## src/rtl/seg_scan_pkg.sv

```systemverilog
// Shared types and constants for the seven-segment scan driver.
// Holds the scan state encoding, the all-off segment code and the hex glyph table.
package seg_scan_pkg;

  typedef enum logic [1:0] {
    IDLE,
    BLANK,
    DRIVE
  } state_e;

  localparam logic [6:0] SEG_OFF = 7'h7F;

  // Active-low {g,f,e,d,c,b,a}; entry n is the glyph for hex value n.
  localparam logic [6:0] HEX_SEG [16] = '{
    7'b1000000, 7'b1111001, 7'b0100100, 7'b0110000,
    7'b0011001, 7'b0010010, 7'b0000010, 7'b1111000,
    7'b0000000, 7'b0010000, 7'b0001000, 7'b0000011,
    7'b1000110, 7'b0100001, 7'b0000110, 7'b0001110
  };

endpackage

```

## src/rtl/seg7_hex_decoder.sv

```systemverilog
// Combinational hex-to-seven-segment decoder, active-low {g,f,e,d,c,b,a}.
module seg7_hex_decoder
  import seg_scan_pkg::*;
(
  input  logic [3:0] hex_i,
  output logic [6:0] seg_n_o
);

  always_comb begin
    seg_n_o = HEX_SEG[hex_i];
  end

endmodule

```

## src/rtl/seg_scan_driver.sv

```systemverilog
// Multiplexed seven-segment scan driver with inter-digit blanking, stepped by scan_clk_i edges.
// Optional build macro SEG_SCAN_LEADING_ZERO_BLANK_EN blanks leading zero digits (digit 0 always shown).
module seg_scan_driver
  import seg_scan_pkg::*;
#(
  parameter int unsigned NUM_DIGITS   = 4,
  parameter int unsigned BLANK_CYCLES = 8,
  parameter int unsigned IDX_W        = 3
) (
  input  logic                      clk_i,
  input  logic                      reset_n,
  input  logic                      scan_clk_i,
  input  logic                      enable_i,
  input  logic [4*NUM_DIGITS-1:0]   digits_i,
  input  logic [NUM_DIGITS-1:0]     dp_i,
  output logic [NUM_DIGITS-1:0]     anode_n_o,
  output logic [6:0]                seg_n_o,
  output logic                      dp_n_o,
  output logic                      frame_o,
  output logic                      overrun_o
);

  localparam int unsigned      CNT_W    = (BLANK_CYCLES > 1) ? $clog2(BLANK_CYCLES) : 1;
  localparam logic [CNT_W-1:0] CNT_LAST = CNT_W'(BLANK_CYCLES - 1);
  localparam logic [IDX_W-1:0] IDX_LAST = IDX_W'(NUM_DIGITS - 1);

  logic sync1_q, sync2_q, hist_q;
  logic tick;

  state_e                 state_q, state_d;
  logic [IDX_W-1:0]       idx_q, idx_d;
  logic [CNT_W-1:0]       cnt_q, cnt_d;
  logic [NUM_DIGITS-1:0]  anode_q, anode_d;
  logic [6:0]             seg_q, seg_d;
  logic                   dp_q, dp_d;
  logic                   frame_q, frame_d;
  logic                   ovr_q, ovr_d;

  logic [3:0]             cur_digit;
  logic                   cur_dp;
  logic [NUM_DIGITS-1:0]  anode_sel;
  logic [6:0]             dec_seg;
  logic [6:0]             seg_load;

  always_ff @(posedge clk_i or negedge reset_n) begin
    if (!reset_n) begin
      sync1_q <= 1'b0;
      sync2_q <= 1'b0;
      hist_q  <= 1'b0;
    end else begin
      sync1_q <= scan_clk_i;
      sync2_q <= sync1_q;
      hist_q  <= sync2_q;
    end
  end

  assign tick = sync2_q & ~hist_q;

  always_comb begin
    cur_digit = '0;
    cur_dp    = 1'b0;
    anode_sel = '1;
    for (int unsigned k = 0; k < NUM_DIGITS; k++) begin
      if (idx_q == IDX_W'(k)) begin
        cur_digit    = digits_i[4*k +: 4];
        cur_dp       = dp_i[k];
        anode_sel[k] = 1'b0;
      end
    end
  end

  seg7_hex_decoder u_dec (
    .hex_i   (cur_digit),
    .seg_n_o (dec_seg)
  );

`ifdef SEG_SCAN_LEADING_ZERO_BLANK_EN
  logic lz_blank;

  // Digit k is blanked only when it and every more-significant digit are zero.
  always_comb begin
    lz_blank = 1'b0;
    for (int unsigned k = 1; k < NUM_DIGITS; k++) begin
      if (idx_q == IDX_W'(k)) begin
        lz_blank = 1'b1;
        for (int unsigned j = k; j < NUM_DIGITS; j++) begin
          if (digits_i[4*j +: 4] != 4'h0) lz_blank = 1'b0;
        end
      end
    end
  end

  assign seg_load = lz_blank ? SEG_OFF : dec_seg;
`else
  assign seg_load = dec_seg;
`endif

  always_comb begin
    state_d = state_q;
    idx_d   = idx_q;
    cnt_d   = cnt_q;
    anode_d = anode_q;
    seg_d   = seg_q;
    dp_d    = dp_q;
    frame_d = 1'b0;
    ovr_d   = ovr_q;

    if (!enable_i) begin
      state_d = IDLE;
      idx_d   = '0;
      cnt_d   = '0;
      anode_d = '1;
      seg_d   = SEG_OFF;
      dp_d    = 1'b1;
    end else begin
      case (state_q)
        IDLE: begin
          anode_d = '1;
          seg_d   = SEG_OFF;
          dp_d    = 1'b1;
          if (tick) begin
            state_d = BLANK;
            cnt_d   = '0;
          end
        end
        BLANK: begin
          anode_d = '1;
          seg_d   = SEG_OFF;
          dp_d    = 1'b1;
          if (tick) ovr_d = 1'b1;
          // Digit data is sampled only here, so it stays stable for the whole DRIVE phase.
          if (cnt_q == CNT_LAST) begin
            state_d = DRIVE;
            anode_d = anode_sel;
            seg_d   = seg_load;
            dp_d    = ~cur_dp;
            frame_d = (idx_q == '0);
          end else begin
            cnt_d = cnt_q + 1'b1;
          end
        end
        DRIVE: begin
          if (tick) begin
            state_d = BLANK;
            cnt_d   = '0;
            idx_d   = (idx_q == IDX_LAST) ? '0 : idx_q + 1'b1;
            anode_d = '1;
            seg_d   = SEG_OFF;
            dp_d    = 1'b1;
          end
        end
        default: begin
          state_d = IDLE;
          idx_d   = '0;
          cnt_d   = '0;
          anode_d = '1;
          seg_d   = SEG_OFF;
          dp_d    = 1'b1;
        end
      endcase
    end
  end

  always_ff @(posedge clk_i or negedge reset_n) begin
    if (!reset_n) begin
      state_q <= IDLE;
      idx_q   <= '0;
      cnt_q   <= '0;
      anode_q <= '1;
      seg_q   <= SEG_OFF;
      dp_q    <= 1'b1;
      frame_q <= 1'b0;
      ovr_q   <= 1'b0;
    end else begin
      state_q <= state_d;
      idx_q   <= idx_d;
      cnt_q   <= cnt_d;
      anode_q <= anode_d;
      seg_q   <= seg_d;
      dp_q    <= dp_d;
      frame_q <= frame_d;
      ovr_q   <= ovr_d;
    end
  end

  assign anode_n_o = anode_q;
  assign seg_n_o   = seg_q;
  assign dp_n_o    = dp_q;
  assign frame_o   = frame_q;
  assign overrun_o = ovr_q;

endmodule

```

## config.mk

```make
export PLATFORM = asap7
export DESIGN_NAME = seg_scan_driver
export DESIGN_NICKNAME = d
export VERILOG_FILES = /design/src/rtl/seg_scan_pkg.sv /design/src/rtl/seg7_hex_decoder.sv /design/src/rtl/seg_scan_driver.sv
export SDC_FILE = /design/constraint.sdc
export NUM_CORES = 1
export LEC_CHECK = 0
export ABC_AREA = 1
export ABC_CLOCK_PERIOD_IN_PS = 619
export BUFFER_PORTS_ARGS = -buffer_cell BUFx2_ASAP7_75t_R
export CAP_MARGIN = 25
export CORE_ASPECT_RATIO = 0.6
export CORE_UTILIZATION = 32
export CORNER = BC
export DETAILED_ROUTE_END_ITERATION = 6
export GPL_ROUTABILITY_DRIVEN = 0
export PLACE_DENSITY = 0.58
export SYNTH_ARGS = -nofsm -noshare
export SYNTH_HDL_FRONTEND = slang
export SYNTH_SLANG_ARGS = --single-unit
```

## constraint.sdc

```tcl
# times in ps, capacitances in fF
create_clock -name clk_i -period 619 [get_ports clk_i]
set_input_delay 185.7 -clock clk_i [delete_from_list [all_inputs] [get_ports clk_i]]
set_output_delay 185.7 -clock clk_i [all_outputs]
set_load 0.5 [all_outputs]
```

# After elaboration in Yosys (flattened, before gate mapping)

Memory sizes are Yosys's and may differ from the RTL's.
Index checks and enable logic that the tools add are counted.

Register bits after elaboration: 25
Latch bits: 0
Bits in writable memories: 0
ROM bits: 112
Input port bits: 24
Output and inout port bits: 14
Logic and storage cells: 79
Memories: 1

Memory list:

| name             | words | bits a word | rd ports | clocked after Yosys merged registers in | write ports | line                   | RTL |
|---|---|---|---|---|---|---|---|
| (name not given) | 16    | 7           | 1        | 0                                       | 0           | seg7_hex_decoder.sv:10 | `seg_n_o = HEX_SEG[hex_i];` |

$add $sub $neg: 2
$mul: 0
Divide/modulo/power cells: 0
$lt $le $gt $ge: 1
Eq/ne operators: 11
Shift-type cells: 0
Multiplexer cells: 41
Bitwise operators: 4
Reduce and logical (&&, ||, !) cells: 8

Operators with widths:

| kind                                                  | number |
|---|---|
| two-way mux 7 bit                                     | 5 |
| two-way mux 4 bit                                     | 7 |
| two-way mux 3 bit                                     | 6 |
| two-way mux 1 bit                                     | 14 |
| one-hot mux 7 bit (2 select lines)                    | 1 |
| one-hot mux 3 bit (2 select lines)                    | 2 |
| inequality test 3 bit, second input constant          | 3 |
| one-hot mux 4 bit (2 select lines)                    | 1 |
| adder 3 x 1 -> 3 bit, second input constant           | 2 |
| equality test 3 x 2 -> 1 bit, second input constant   | 2 |
| two-way mux 2 bit                                     | 3 |
| AND reduction 2 bit                                   | 3 |
| >= comparator 5 bit, second input constant            | 1 |
| inverter 4 -> 5 bit                                   | 1 |
| one-hot mux 2 bit (2 select lines)                    | 1 |
| OR reduction 2 bit                                    | 2 |
| equality test 3 x 1 -> 1 bit, second input constant   | 1 |
| equality test 3 bit, second input constant            | 1 |
| logical NOT 3 bit                                     | 1 |
| inequality test 3 x 2 -> 1 bit, second input constant | 1 |
| AND reduction 3 bit                                   | 1 |
| equality test 2 x 1 -> 1 bit, second input constant   | 1 |
| equality test 2 bit, second input constant            | 1 |
| logical NOT 2 bit                                     | 1 |
| other kinds (4)                                       | 5 |

# Logic depth before layout (Yosys ltp)

Gate-level depths: netlist of the first run.

Depth after elaboration: 12
Gate-level depth with buffers: 11
Depth with buffers taken out: 10

# Hierarchy

Synthesis of the first run repeated with hierarchy kept, for this count alone.

Cell total of the unflattened synthesis: 175
Area total of the unflattened synthesis: 24.553 µm²

Modules (own cells, without submodules):

| module           | instances | cells an instance | area an instance (µm²) | sequential area each (µm²) |
|---|---|---|---|---|
| seg_scan_driver  | 1         | 137               | 20.558                 | 9.477 |
| seg7_hex_decoder | 1         | 38                | 3.995                  | 0.000 |

# Worst setup path before layout of the first run

Ideal clock, no wire load.

Kind: input -> register
Start point: in digits_i[1]
End point: reg seg_q[1] (netlist: seg_n_o[1])
Library setup time: 15.0 ps
Arrival: 284.1 ps
Data required time: 604.0 ps
Slack: 320.0 ps
Stages on the path: 9
Path buffers: 0
Cell sequence: INVx1 NOR3x1 NOR2x1 NAND2x2 NAND2x1 NAND2x1 INVx1 NAND2x1 AOI21x1

Cells in the longest elaborated chain, start to end: 11

Ends and longest elaborated chain:

| what                                                 | line                   | RTL |
|---|---|---|
| from (decl)                                          | seg_scan_driver.sv:14  | `input logic [4*NUM_DIGITS-1:0] digits_i,` |
| two-way mux 4 bit (4 in a row)                       | seg_scan_driver.sv:64  | `if (idx_q == IDX_W'(k)) begin` |
| inverter 4 -> 5 bit (implied by the code)            | seg7_hex_decoder.sv:10 |  |
| memory (16 x 7 bit)                                  | -                      |  |
| two-way mux 7 bit (implied by the code) (2 in a row) | seg7_hex_decoder.sv:10 |  |
| two-way mux 7 bit                                    | seg_scan_driver.sv:132 | `if (cnt_q == CNT_LAST) begin` |
| one-hot mux 7 bit (2 select lines)                   | seg_scan_driver.sv:116 | `case (state_q)` |
| two-way mux 7 bit                                    | seg_scan_driver.sv:108 | `if (!enable_i) begin` |
| to (signal assigned)                                 | seg_scan_driver.sv:179 | `seg_q <= seg_d;` |
| to (decl)                                            | seg_scan_driver.sv:34  | `logic [6:0] seg_q, seg_d;` |

Every way passes these cells. The select of a mux whose other input is x is not followed.
A chain may end at the register's enable or synchronous reset.

# Worst setup path in the final report of the first run

Start point: reg anode_q[1] (netlist: anode_n_o[1])
End point: out anode_n_o[1]

RTL lines:

| what                   | line                   | RTL |
|---|---|---|
| from (decl)            | seg_scan_driver.sv:33  | `logic [NUM_DIGITS-1:0] anode_q, anode_d;` |
| from (signal assigned) | seg_scan_driver.sv:178 | `anode_q <= anode_d;` |
| to (decl)              | seg_scan_driver.sv:16  | `output logic [NUM_DIGITS-1:0] anode_n_o,` |

No word-level cell between the ends.

==> metrics.txt, run 1 <==
status=complete, no violations; max incr delay on CP=49 ps; CTS H-tree lvls=1; TritonCTS Buffers=3; gate count of the mapped netlist=215; WP data arrival=112 ps; first-pass GRT wire length=835 um; post-synthesis adder-cell area fraction=0; Hold Vio Cnt, Final=0; Die Ht=9.13 um; Ys Warns=1; M2 Use GR=0.142; Worst-Skew Late Latency=41 ps; crit-path cells=INVx1, BUFx2; IO buf count=37; top cells by area, synth=DFFASRHQNx1, NAND2x1, INVx1; Crit path buffers/inverters=2; Worst Path Required=433 ps; Area Growth Syn to Fin=18.7%; syn_area_per_cell=0.126 um^2; M3 WL post-DR=197 um; worst slew pin tran=98.9 ps; drt total wl=520 um; total gr overflow=0; top-level I/O count=38; hold-fix buffers at CTS=0; routed vias=1858; Slew HR=0.691; hold_ws=31.1 ps; fillers=445; Clock Path Buffers=2; largest area contributor in the synthesized netlist=DFFASRHQNx1; Final Setup Violations=0; via/cell ratio=5.66; Die X=13.9 um; Max FO, Critical Path=2; count leader, synth=INVx1; ANT nets after route=0; Synth top area share=0.350; Max Clk Rate=3360 MHz; initial DRC count=38; Routed M2 length=261 um; FP Rows=26; All-Layer GR Usage=0.0512; M4 usage=0.0243; Synth top cells by count=INVx1, NAND2x1, DFFASRHQNx1; Worst Setup Start Kind=register; clock slew at reported path FFs=21 ps; synthesized area=27.1 um^2; grt peak-use layer=M2; max-cap violations=0; Clock Root Buffer=BUFx4; Layout Skew=3.12 ps; share of layout cells above drive strength 1=0.246; xor/xnor cell area share of the yosys netlist=0; setup tns final=0 ps; hold crit path type=reg2reg; Routed M4 length=46 um; element type at the critical path end=output pin; family with the most delay on the worst path=flip-flops; n_diodes=0; pin count of the biggest net entering global routing=26; residual DRC count=0; HPWL after DPL=425 um; pwr dens=3820 mW/mm^2; Core ar.=83.0 um^2; Simple-Gate Fraction of Synth Area=0.404; Routed WL per cell=1.59 um; die area=127 um^2; DR pass1 iterations=2; postcts setup bufs=0; CTS tree=done; ys flop type=DFFASRHQNx1; leakage=0.0178 uW; flop2flop setup slack=353 ps; vias in the first global route=1694; Seq/Total Area, Yosys=0.350; compound-gate portion of the synthesized area=0.134; Tmin final=298 ps; NumNets Final=301; Sink Count=25; Yosys reg bits=25; starting density of the core=0.326; Slowest-stage cell, CP=DFFASRHQNx1; M3 Use GR=0.0772; FFs w/ async S/R, synth=1.00; Final Max Slew Viols=0; post_cts resized=0; largest vdd supply drop=1.23 mV; Crit Path Category=reg2out; main combinational cell family by area after synthesis=simple AND/OR/NAND/NOR gates; unrepaired setup endpoints after global routing=no; synth unique cells=26; Final Cycle Share=0.481
placed cells by master (no fill, tap or decap):
| master | count |
|---|---|
| NAND2x2 | 7 |
| OA21x2 | 5 |
| AOI22x1 | 2 |
| NAND2x1 | 29 |
| DFFASRHQNx1 | 25 |
| AND3x1 | 15 |
| AND2x2 | 6 |
| NOR2x1 | 22 |
| OAI21x1 | 8 |
| OA22x2 | 1 |
| BUFx4 | 3 |
| AO32x1 | 1 |
| BUFx2 | 37 |
| OR4x1 | 1 |
| NOR3x1 | 13 |
| TIEHIx1 | 25 |
| AO22x1 | 1 |
| OR3x1 | 1 |
| INVx2 | 1 |
| BUFx12 | 1 |
| INVx4 | 1 |
| AO21x1 | 4 |
| NAND3x1 | 3 |
| INVx1 | 48 |
| NOR2x2 | 6 |
| AOI21x1 | 10 |
path summary, 6_finish.rpt:
kind                              startpoint           end  cells after the start
worst max-delay path            anode_n_o[1]  anode_n_o[1]                      2
worst min-delay path                 sync1_q       sync2_q                      1
worst max register to register      idx_q[2]    seg_n_o[0]                      9
worst min register to register       sync1_q       sync2_q                      1
max in group asynchronous            reset_n  anode_n_o[2]                      1
min in group asynchronous            reset_n       sync1_q                      1
routing by layer:
layer | part of all wire | vias up
M6 | 0 | 0
M4 | 0.088 | 17
M1 | - | 758
M3 | 0.38 | 87
M5 | 0.029 | 0
M2 | 0.50 | 996
M7 | 0 | -
stage by stage:
step	util	area (um^2)	power [uW]	setup slack, ps	cells
final	0.387	32.2	123	321	328
after global routing	0.387	32.2	127	318	328
after CTS	0.387	32.2	124	321	328
after detailed placement	0.381	31.6	82.9	295	324
after global placement	0.381	31.6	82.9	294	324
after floorplan	-	28.2	75.7	320	239
registers in the layout, summed over array words and instances (netlist names):
| signal | flops |
|---|---|
| frame_o | 1 |
| idx_q | 3 |
| overrun_o | 1 |
| anode_n_o | 4 |
| seg_n_o | 7 |
| sync2_q | 1 |
| sync1_q | 1 |
| cnt_q | 3 |
| dp_n_o | 1 |
| hist_q | 1 |
| state_q | 2 |
cells by family (layout without fill, tap and decap cells):
group                  after synthesis  after routing
flip-flops                          25             25
AO/OA/AOI/OAI                       32             32
other                                1             25
buffers and inverters               54             91
AND/OR/NAND/NOR                    103            103
area by class of cell:
| cell class | count | area (um^2) | share of cell area |
|---|---|---|---|
| multi-input combinational | 135 | 14.6 | 0.454 |
| sequential | 25 | 9.48 | 0.295 |
| timing repair buffer | 37 | 2.70 | 0.0839 |
| inverter | 50 | 2.25 | 0.0698 |
| tap | 52 | 1.52 | 0.0471 |
| tie | 25 | 1.09 | 0.0340 |
| clock buffer | 4 | 0.539 | 0.0168 |
power breakdown:
| group | switching (uW) | internal, uW |
|---|---|---|
| clock network | 18.7 | 22.6 |
| logic | 17.5 | 11.4 |
| registers | 2.02 | 50.8 |
| total | 38.2 | 84.7 |
Note: power is estimated with default switching activity, not from simulation.
==> run 2: changes to the inputs <==
Settings changed: ABC_AREA 1 to 0, ABC_CLOCK_PERIOD_IN_PS 619 to 300, PLACE_DENSITY 0.58 to 0.59.
Clock period 619 ps to 300 ps, I/O delays scaled along.
==> metrics.txt, run 2 <==
status=complete, no violations; Core ar.=71.7 um^2 (-14%); Routed M2 length=198 um (-24%); Routed M4 length=35 um (-24%); Crit Path Category=reg2reg; starting density of the core=0.332 (+0.00583); Slew HR=0.663 (-0.0280); setup tns final=0 ps (unchanged); n_diodes=0 (unchanged); xor/xnor cell area share of the yosys netlist=0.00673 (+0.00673); post_cts resized=0 (unchanged); top-level I/O count=38 (unchanged); WP data arrival=277 ps (+165 ps); Final Setup Violations=0 (unchanged); NumNets Final=264 (-12%); postcts setup bufs=0 (unchanged); ys flop type=DFFASRHQNx1; largest area contributor in the synthesized netlist=DFFASRHQNx1; min-delay src=sync1_q; pwr dens=8800 mW/mm^2 (+130%); Clock Path Buffers=2 (unchanged); All-Layer GR Usage=0.0507 (-0.000455); ANT nets after route=0 (unchanged); most frequent cells in the layout=BUFx2, INVx1, DFFASRHQNx1, TIEHIx1, AND2x2; hold-fix buffers at CTS=0 (unchanged); R2R Path End=seg_n_o[3]; number of flip-flops in the largest register=7 (unchanged); Cells after DPL=283 (-13%); Hold EP=sync2_q; synthesized area=23.8 um^2 (-12%); main combinational cell family by area after synthesis=simple AND/OR/NAND/NOR gates; post-synthesis adder-cell area fraction=0.00550 (+0.00550); CTS tree=done; share of layout cells above drive strength 1=0.385 (+0.139); Yosys reg bits=25 (unchanged); Multi-input gate area=11.8 um^2 (-19%); Routed WL per cell=1.58 um (-0.22%); Synth top area share=0.398 (+0.0479); vias in the first global route=1652 (-2.5%); Worst Setup Start Kind=register; commonest non-fill, non-tap cell in the layout=BUFx2; initial DRC count=35 (-7.9%); pin count of the biggest net entering global routing=26 (unchanged); Tmin final=247 ps; residual DRC count=0 (unchanged); Simple-Gate Fraction of Synth Area=0.251 (-0.153); total gr overflow=0 (unchanged); DR pass1 iterations=3 (+1); M3 WL post-DR=197 um (unchanged); clock slew at reported path FFs=22 ps (+2 ps); grt peak-use layer=M2; via/cell ratio=6.07 (+7.1%); crit-path cells=INVx4, OA211x2, OR3x2, XNOR2x2, AND4x1, OR3x1; gate count of the mapped netlist=180 (-16%); M4 usage=0.0252 (+0.000933); Worst Path Required=330 ps (-103 ps); die area=114 um^2 (-9.9%); worst slew pin tran=108 ps (+8.96 ps); M3 Use GR=0.0876 (+0.0104); HPWL after DPL=360 um (-15%); Ys Warns=1 (unchanged); FFs w/ async S/R, synth=1.00 (unchanged); TritonCTS Buffers=3 (unchanged); syn_area_per_cell=0.132 um^2 (+5.1%); Worst-Skew Late Latency=42 ps (about the same); max-cap violations=0 (unchanged); Slowest-stage cell, CP=DFFASRHQNx1; Storage cell area=9.48 um^2 (unchanged); element type at the critical path end=register; FP Rows=24 (-7.7%); Final Max Slew Viols=0 (unchanged); Layout Skew=3.39 ps (+0.271 ps); hold crit path type=reg2reg; largest vdd supply drop=2.39 mV (+95%); Die X=13.1 um (-5.3%); Seq/Total Area, Yosys=0.398 (+0.0479); synth unique cells=34 (+31%); top cells by area, synth=DFFASRHQNx1, INVx1, AND2x2; r2r startpoint=idx_q[0]; Die Ht=8.69 um (-4.9%); first-pass GRT wire length=755 um (-9.6%); M2 Use GR=0.122 (-0.0194); unrepaired setup endpoints after global routing=no; compound-gate portion of the synthesized area=0.230 (+0.0955); drt total wl=454 um (-13%); routed vias=1741 (-6.3%); max incr delay on CP=79 ps (+30 ps); Post-Layout Cell Count=287 (-13%); Hold Vio Cnt, Final=0 (unchanged); flop2flop setup slack=53 ps (-301 ps); Sink Count=25 (unchanged); IO buf count=37 (unchanged); Area Growth Syn to Fin=20.4%; Clock Root Buffer=BUFx4; fillers=371 (-17%); Synth top cells by count=INVx1, DFFASRHQNx1, AND2x2; CTS H-tree lvls=1 (unchanged); Max FO, Critical Path=13 (+11); count leader, synth=INVx1; Reg2Reg Depth=6 (-3); Final Cycle Share=0.825; WHS Path Cells=1 (unchanged); leakage=0.0166 uW (-6.9%); Max Clk Rate=4040 MHz
## run 2: cell count changes in the layout (fill, tap and decap cells not counted), moves of 7 or more
cell and change:
NOR2x1 -11, NAND2x1 -16, AND2x2 +8, OA211x2 +9, INVx1 -16, OAI21x1 -7, NAND2x2 -7, AND3x1 -10
NOR3x1 -12
## run 2: stage by stage
step	area, um^2	setup WS [ps]	power (uW)	hold WS (ps)	utilization
after floorplan	24.9	71.2	158	30.8	-
after global placement	28.2	49.7	170	31.4	0.392
after detailed placement	28.2	48.3	171	31.7	0.392
after CTS	28.7	51.5	255	31.9	0.400
after global routing	28.7	43.6	263	34.0	0.400
final	28.7	52.5	252	31.2	0.400
## run 2: power by group
| group | total [uW] | internal (uW) | switching [uW] |
|---|---|---|---|
| registers | 112 | 104 | 7.69 |
| clock network | 85.0 | 46.6 | 38.5 |
| logic | 55.4 | 26.2 | 29.2 |
## run 2: worst max-delay path by stage
stage	startpoint	to	slack [ps]	cells after the start
2_1_floorplan	digits_i[6]	seg_n_o[1]	71	7
3_3_place_gp	digits_i[6]	seg_n_o[0]	50	7
3_5_place_dp	digits_i[2]	seg_n_o[3]	48	7
4_1_cts	idx_q[0]	seg_n_o[3]	52	6
5_1_grt	idx_q[0]	seg_n_o[0]	44	6
6_report	idx_q[0]	seg_n_o[3]	53	6
## run 2: layer usage
layer	vias to the layer above	part of all wire
M1	694	-
M2	934	0.44
M3	86	0.43
M4	27	0.077
M5	0	0.046
M6	0	0
M7	-	0
## run 2: kinds of logic (layout without fill, tap and decap cells)
| kind of cell | count (synthesis) | count (layout) |
|---|---|---|
| AND/OR/NAND/NOR | 63 | 63 |
| AO/OA/AOI/OAI | 47 | 47 |
| buffers and inverters | 42 | 77 |
| flip-flops | 25 | 25 |
| adder cells (fa/ha/maj) | 1 | 1 |
| other | 1 | 25 |
| XOR/XNOR | 1 | 1 |
## run 2: critical path: cells and delay by family (launching register included)
| kind | cells | cell delay [ps] |
|---|---|---|
| buffers and inverters | 1 | 19 |
| XOR/XNOR | 1 | 26 |
| AND/OR/NAND/NOR | 3 | 75 |
| AO/OA/AOI/OAI | 1 | 34 |
| flip-flops | 1 | 79 |
## run 2: final cells by class
class	count	share of cell area
multi-input cells	112	0.410
flip-flops and latches	25	0.330
repair buffers	39	0.100
inverters	34	0.0539
well taps	48	0.0488
tie cells	25	0.0381
clock buffers	4	0.0188
==> run 3: changes to the inputs <==
Settings changed: ABC_CLOCK_PERIOD_IN_PS 300 to 260.
Clock period 300 ps to 260 ps, I/O delays scaled along.
==> metrics.txt, run 3 (same netlist as run 2, synthesis figures left out) <==
Hold Vio Cnt, Final=0 (unchanged); n_diodes=0 (unchanged); CTS H-tree lvls=1 (unchanged); unrepaired setup endpoints after global routing=no; routed vias=1752 (+0.63%); share of layout cells above drive strength 1=0.390 (+0.00510); Slew HR=0.684 (+0.0210); number of flip-flops in the largest register=7 (unchanged); crit-path cells=INVx4, OA211x2, OR3x2, NOR2x1, OA211x2, AO21x2; most used cell, CP=OA211x2; CTS tree=done; Slowest-stage cell, CP=DFFASRHQNx1; worst slew pin tran=101 ps (-6.72 ps); min-delay src=sync1_q; vias in the first global route=1613 (-2.4%); top-level I/O count=38 (unchanged); clock slew at reported path FFs=23 ps (about the same); ANT nets after route=0 (unchanged); Worst-Skew Late Latency=42 ps (about the same); largest vdd supply drop=2.63 mV (+10%); pwr dens=9410 mW/mm^2 (+7.0%); NumNets Final=266 (+0.76%); Clock Root Buffer=BUFx4; hold-fix buffers at CTS=0 (unchanged); via/cell ratio=6.06 (about the same); post_cts resized=0 (unchanged); pin count of the biggest net entering global routing=26 (unchanged); hold crit path type=reg2reg; Worst Path Required=289 ps (-41 ps); max incr delay on CP=65 ps (-14 ps); initial DRC count=35 (unchanged); starting density of the core=0.332 (unchanged); Final Max Slew Viols=0 (unchanged); Final Setup Violations=0 (unchanged); Worst Setup Start Kind=register; Die X=13.1 um (unchanged); drt total wl=445 um (-2.0%); element type at the critical path end=register; leakage=0.0168 uW (+0.91%); All-Layer GR Usage=0.0488 (-0.00191); Crit path buffers/inverters=1 (unchanged); Core ar.=71.7 um^2 (unchanged); DR pass1 iterations=3 (unchanged); Die Ht=8.69 um (unchanged); commonest non-fill, non-tap cell in the layout=BUFx2; residual DRC count=0 (unchanged); Final Cycle Share=0.885 (+0.0596); max-cap violations=0 (unchanged); Clock Path Buffers=2 (unchanged); die area=114 um^2 (unchanged); Max FO, Critical Path=12 (-1); Sink Count=25 (unchanged); HPWL after DPL=354 um (-1.8%); crit path launch=idx_q[0]; Max Clk Rate=4350 MHz (+7.6%); total gr overflow=0 (unchanged); TritonCTS Buffers=3 (unchanged); postcts setup bufs=0 (unchanged); IO buf count=37 (unchanged); most frequent cells in the layout=BUFx2, INVx1, DFFASRHQNx1, TIEHIx1, AND2x2; Crit Path Category=reg2reg; Area Growth Syn to Fin=20.5%; family with the most delay on the worst path=compound AO/OA/AOI/OAI gates; setup tns final=0 ps (unchanged); Post-Layout Cell Count=289 (+0.70%); FP Rows=24 (unchanged); first-pass GRT wire length=736 um (-2.5%); Routed WL per cell=1.54 um (-2.7%); status=complete, no violations; Cells after DPL=285 (+0.71%); r2r startpoint=idx_q[0]; Layout Skew=3.60 ps (+0.209 ps); WP data arrival=259 ps (-19 ps); Tmin final=230 ps (-17.5 ps)
## run 3: per-stage QoR
step	setup WS (ps)	cell area, um^2	utilization	hold WS, ps	power, uW
floorplan	43.2	24.9	-	30.8	182
global placement	22.9	28.3	0.395	31.4	196
detailed placement	22.1	28.3	0.395	31.7	196
CTS	30.5	28.7	0.400	32.0	273
global route	24.4	28.7	0.400	31.1	279
finish	30.0	28.7	0.400	31.5	270
## run 3: power breakdown
group	switching (uW)	internal, uW
clock network	47.3	30.4
logic	33.4	30.3
registers	8.72	120
## run 3: area by class of cell
type,count,area [um^2]
Clock buffer,3,0.306
Clock inverter,1,0.0875
Fill cell,389,43.0
Inverter,34,1.55
Multi-Input combinational cell,112,11.8
Sequential cell,25,9.48
Tap cell,48,1.40
Tie cell,25,1.09
Timing Repair Buffer,41,3.05
## run 3: worst reg2reg max path, delay by kind of cell (launching register included)
| family | cells | stage delay [ps] |
|---|---|---|
| AND/OR/NAND/NOR | 2 | 66 |
| buffers and inverters | 1 | 17 |
| flip-flops | 1 | 65 |
| AO/OA/AOI/OAI | 3 | 71 |
## run 3: metal layers
layer | track usage | part of all wire | vias to the layer above | wire length (um)
M1 | - | - | 698 | -
M2 | 0.122 | 0.45 | 948 | 199
M3 | 0.0797 | 0.41 | 81 | 183
M4 | 0.0249 | 0.092 | 25 | 41
M5 | 0.0132 | 0.045 | 0 | 20
M6 | 0 | 0 | 0 | 0
M7 | 0 | 0 | - | 0
## run 3: path summary, 6_finish.rpt
kind / endpoint / slack [ps] / cells past startpoint
worst max-delay path: seg_n_o[0] / 30 / 6
worst min-delay path: sync2_q / 31 / 1
worst max register to register: seg_n_o[0] / 30 / 6
worst min register to register: sync2_q / 31 / 1
max in group asynchronous: anode_n_o[2] / 165 / 1
min in group asynchronous: cnt_q[0] / 51 / 1
